<file path="config.mk">
export PLATFORM = ihp-sg13g2
export DESIGN_NAME = mem_access_unit
export DESIGN_NICKNAME = d
export VERILOG_FILES = /design/src/rtl/mem_access_unit.sv
export SDC_FILE = /design/constraint.sdc
export NUM_CORES = 1
export LEC_CHECK = 0
export BUFFER_PORTS_ARGS = -buffer_cell sg13g2_buf_2
export CAP_MARGIN = 20
export CORE_UTILIZATION = 51
export CTS_BUF_LIST = sg13g2_buf_4 sg13g2_buf_8 sg13g2_buf_16
export DETAILED_ROUTE_END_ITERATION = 8
export GPL_ROUTABILITY_DRIVEN = 0
export PLACE_DENSITY = 0.95
export SETUP_SLACK_MARGIN = 0.3
export SYNTH_ARGS = -nofsm -noshare
export SYNTH_HDL_FRONTEND = slang
export SYNTH_SLANG_ARGS = --single-unit
</file>
<file path="constraint.sdc">
create_clock -name clk -period 2.25 [get_ports clk]
set_input_delay 0.45 -clock clk [delete_from_list [all_inputs] [get_ports clk]]
set_output_delay 0.45 -clock clk [all_outputs]
set_load 0.005 [all_outputs]
</file>
<file path="src/rtl/mem_access_unit.sv">
// Data-memory initiator: one load/store at a time, sub-word stores done as
// read-modify-write on a word-only memory port, response over valid/ready.
module mem_access_unit #(
    parameter int ADDR_BITS = 4
) (
    input  logic        clk,
    input  logic        rst_n,
    input  logic        ReqValid,
    output logic        ReqReady,
    input  logic        ReqWrite,
    input  logic [1:0]  ReqSize,
    input  logic        ReqSigned,
    input  logic [31:0] ReqAddr,
    input  logic [31:0] ReqWData,
    output logic        RspValid,
    input  logic        RspReady,
    output logic [31:0] RspData,
    output logic        RspErr,
    output logic [31:0] ALU_Result,
    output logic [31:0] WriteMemData,
    output logic        MemWrite,
    output logic        MemRead,
    input  logic [31:0] ReadMemData
);

    typedef enum logic [2:0] {
        IDLE, LD_RD, LD_CAP, ST_RD, ST_MRG, ST_WR, RESP
    } state_t;

    state_t      state_q;
    logic        req_ready_q;
    logic        rsp_valid_q;
    logic        rsp_err_q;
    logic [31:0] rsp_data_q;
    logic [31:0] alu_q;
    logic [31:0] wmd_q;
    logic [1:0]  size_q;
    logic        signed_q;

    logic        addr_err;
    logic [31:0] ld_ext;
    logic [31:0] st_merge;

    assign addr_err = |ReqAddr[31:ADDR_BITS];

    always_comb begin
        ld_ext   = ReadMemData;
        st_merge = {ReadMemData[31:16], wmd_q[15:0]};
        case (size_q)
            2'b00: begin
                ld_ext   = {{24{signed_q & ReadMemData[7]}}, ReadMemData[7:0]};
                st_merge = {ReadMemData[31:8], wmd_q[7:0]};
            end
            2'b01: ld_ext = {{16{signed_q & ReadMemData[15]}}, ReadMemData[15:0]};
            default: ld_ext = ReadMemData;
        endcase
    end

    // Ready re-arms only after a full cycle in IDLE, which guarantees the
    // idle gap between a response handshake and the next accept.
    always_ff @(posedge clk or negedge rst_n) begin
        if (!rst_n) begin
            state_q     <= IDLE;
            req_ready_q <= 1'b0;
            rsp_valid_q <= 1'b0;
            rsp_err_q   <= 1'b0;
            rsp_data_q  <= 32'd0;
            alu_q       <= 32'd0;
            wmd_q       <= 32'd0;
            size_q      <= 2'b00;
            signed_q    <= 1'b0;
        end else begin
            case (state_q)
                IDLE: begin
                    req_ready_q <= 1'b1;
                    if (ReqValid && req_ready_q) begin
                        req_ready_q <= 1'b0;
                        size_q      <= ReqSize;
                        signed_q    <= ReqSigned;
                        alu_q       <= {{(32-ADDR_BITS){1'b0}}, ReqAddr[ADDR_BITS-1:0]};
                        rsp_err_q   <= 1'b0;
                        rsp_data_q  <= 32'd0;
                        if (addr_err) begin
                            state_q     <= RESP;
                            rsp_valid_q <= 1'b1;
                            rsp_err_q   <= 1'b1;
                        end else if (!ReqWrite) begin
                            state_q <= LD_RD;
                        end else begin
                            wmd_q   <= ReqWData;
                            state_q <= ReqSize[1] ? ST_WR : ST_RD;
                        end
                    end
                end
                LD_RD:  state_q <= LD_CAP;
                LD_CAP: begin
                    rsp_data_q  <= ld_ext;
                    rsp_valid_q <= 1'b1;
                    state_q     <= RESP;
                end
                ST_RD:  state_q <= ST_MRG;
                ST_MRG: begin
                    wmd_q   <= st_merge;
                    state_q <= ST_WR;
                end
                ST_WR: begin
                    rsp_valid_q <= 1'b1;
                    state_q     <= RESP;
                end
                RESP: begin
                    if (RspReady) begin
                        rsp_valid_q <= 1'b0;
                        state_q     <= IDLE;
                    end
                end
                default: state_q <= IDLE;
            endcase
        end
    end

    assign ReqReady     = req_ready_q;
    assign RspValid     = rsp_valid_q;
    assign RspErr       = rsp_err_q;
    assign RspData      = rsp_data_q;
    assign ALU_Result   = alu_q;
    assign WriteMemData = wmd_q;
    assign MemRead      = (state_q == LD_RD) || (state_q == ST_RD);
    assign MemWrite     = (state_q == ST_WR);

endmodule
</file>
==> metrics.md <==
| Metric | Value |
|---|---|
| Die area | 22,500 sq um |
| Postcts setup bufs | 0 |
| Worst vdd rail ir drop | 12,100 uV |
| Yosys top cell area share | 0.560 |
| Port bufs | 176 |
| Syn Area/Cell | 16.9 sq um |
| Cell Rows | 30 |
| Crit start category | register |
| Commonest non-fill, non-tap cell in the layout | buf_2 |
| Area grow syn2layout | 36.6% |
| Area leader, netlist | dfrbpq_1 |
| Max Clock Freq | 619 MHz |
| I/O pin count | 205 |
| Die height | 150 um |
| R2R setup slack | 0.63 ns |
| Synth area leaders | dfrbpq_1 56%, nor2_1 6.0%, buf_1 5.4%, a221oi_1 5.2%, mux2_1 4.0% |
| Most frequent cells in the layout | 176 x buf_2, 77 x dfrbpq_1, 56 x nor2_1 |
| Final core occ | 0.710 |
| Clock root buffer | buf_4 |
| Syn Inst Count | 399 |
| Worst-Margin Slew | 0.545 ns |
| Share of power burned in registers | 0.494 |
| Cell Pwr Density | 637 nW/um^2 |
| Sequential fraction of the synthesis area | 0.560 |
| FF+latch count, synth | 77 |
| Leakage | 0.312 uW |
| N_diodes | 0 |
| CTS Sinks | 77 |
| Max-Cap Viols | 0 |
| Clk slew on worst S/H paths | 0.04 ns |
| Final period util | 0.718 |
| Core area | 13,000 sq um |
| Die X | 150 um |
| First-pass GRT wire length | 25.9 mm |
| Nets@finish | 714 |
| Sw power | 1420 uW |
| CTS tree | built |
| CTS resizes | 0 |
| Crit path arrival time | 1.95 ns |
| Critical Path RT | 2.59 ns |
| Clock Tree Buf Depth | 2 |
| Combinational share of power | 0.245 |
| Share of layout cells above drive strength 1 | 0.324 |
| Layout fillers | 559 |
| Synth Flop Type | dfrbpq_1 |
| Setup_tns | 0 ns |
| CTS hold repair buffers | 0 |
| H-tree depth | 4 |
| Max-fanout violation count | 1 |
| Starting density of the core | 0.520 |
| Count of unique library cells instantiated by Yosys | 25 |
| Status | complete, but fails checks |
| Post-layout min period | 1.62 ns |
| Synthesized area | 6730 sq um |
| Final max-slew violation count | 0 |
| Average routed wire per standard cell | 28.7 um |
| Hold Startpoint | ReqWData[23] |
| Sw frac | 0.243 |
| Number of global-route vias before repair | 3,637 |
| Initial antenna violation count | 0 |
| Crit Path Class | register to register |
| CP max FO | 8 |
| First DRT Iteration DRCs | 250 |
| Failing checks | max-fanout violations |
| Worst setup EP type | register |
| TAP cells | 0 |
| Vias per cell | 5.82 |
| Post-route ant nets | 0 |
| Final wirelength | 17.5 mm |
| Critical Path Source | state_q[1]$_DFFE_PN0P_ |
| Ys Warns | 1 |
| First-pass DRT Iterations | 5 |
| Skew final | 0.00673 ns |
| GRT Util Overall | 0.104 |
| HP Class | input port to register |
| Final setup viols | 0 |
| Vias | 3,555 |
| RR Startpoint | state_q[1]$_DFFE_PN0P_ |
| Detailed Place HPWL | 14.5 mm |
| Final hold slack | 0.172 ns |
| Final Hold Viols | 0 |
| Clock group share of total power | 0.261 |
| Largest net degree at the start of global routing | 17 |
| CTS Buf Count | 17 |
| RSZ-0062 raised after global routing | false |
| Rel. slew slack | 0.783 |
| Gr ovfl total | 0 |
| Remaining DRCs | 0 |
| Internal power | 4440 uW |
| Clock Latency Late Sink | 0.45 ns |
## power groups by stage
stage,Sequential (uW),Clock [uW],Combinational (uW)
after floorplan,2860,0,719
after global placement,2890,0,1370
after detailed placement,2910,0,1430
after CTS,2890,1550,1440
after global routing,2940,1600,1600
final,2900,1530,1440
## final cells by class
| cell class | instances | area [sq um] | share of cell area |
|---|---|---|---|
| timing repair buffer | 216 | 1890 | 0.205 |
| inverter | 34 | 185 | 0.0201 |
| clock buffer | 17 | 740 | 0.0805 |
| clock inverter | 3 | 16.3 | 0.00177 |
| tie | 28 | 203 | 0.0221 |
| sequential | 77 | 3770 | 0.410 |
| multi-input combinational | 236 | 2400 | 0.261 |
## cells in the mapped netlist, drive strengths merged, types with 3 or more instances
library cell	count
inv	34
dfrbpq	77
nand3	7
nand2	26
and2	11
o21ai	21
nor2	56
nor4	8
or2	3
mux2	15
nand2b	6
a221oi	24
a21oi	29
a21o	9
nor3	4
buf	51
a22oi	9
## worst paths after layout
kind / to / depth (start not counted)
max: WriteMemData[5]$_DFFE_PN0P_ / 6
min: WriteMemData[23]$_DFFE_PN0P_ / 3
max reg2reg: WriteMemData[5]$_DFFE_PN0P_ / 6
min reg2reg: RspData[25]$_DFFE_PN0P_ / 2
max in group asynchronous: WriteMemData[25]$_DFFE_PN0P_ / 3
min in group asynchronous: RspData[11]$_DFFE_PN0P_ / 1
## per-layer routing
| metal | GRT usage | wire, um | vias to the layer above | share of wire |
|---|---|---|---|---|
| Metal4 | 0.000618 | 445 | 0 | 0.025 |
| Metal3 | 0.162 | 7740 | 107 | 0.44 |
| Metal5 | 0 | 0 | - | 0 |
| Metal1 | - | - | 1794 | - |
| Metal2 | 0.263 | 9320 | 1654 | 0.53 |
## flip-flops by register name, indices dropped and copies added (netlist names)
| signal | count |
|---|---|
| RspValid | 1 |
| size_q | 2 |
| signed_q | 1 |
| RspData | 32 |
| state_q | 3 |
| WriteMemData | 32 |
| ALU_Result | 4 |
| RspErr | 1 |
| ReqReady | 1 |
## critical path: stages, from the launching register on
cell	delay [ns]
dfrbpq_1	0.25
nor2_1	0.25
nand3_1	0.28
nor4_2	0.13
buf_1	0.20
buf_1	0.20
mux2_1	0.19
## logic make-up (layout without fill, tap and decap cells)
| logic type | after synthesis | after routing | share of synthesized area |
|---|---|---|---|
| AOI/OAI and AO/OA | 92 | 92 | 0.151 |
| other | 1 | 28 | 0.00108 |
| DFF | 77 | 77 | 0.560 |
| muxes | 15 | 15 | 0.0404 |
| buffers and inverters | 85 | 270 | 0.0827 |
| and+or+nand+nor | 129 | 129 | 0.165 |
## stage by stage
stage / power, uW / setup slack [ns] / area [sq um] / cells
2_1_floorplan: 3580 / 0.672 / 6930 / 426
3_3_place_gp: 4260 / 0.433 / 8440 / 591
3_5_place_dp: 4340 / 0.376 / 8440 / 591
4_1_cts: 5880 / 0.653 / 9200 / 611
5_1_grt: 6140 / 0.517 / 9200 / 611
6_report: 5860 / 0.634 / 9200 / 611
Power figures use the tool's default switching activity.
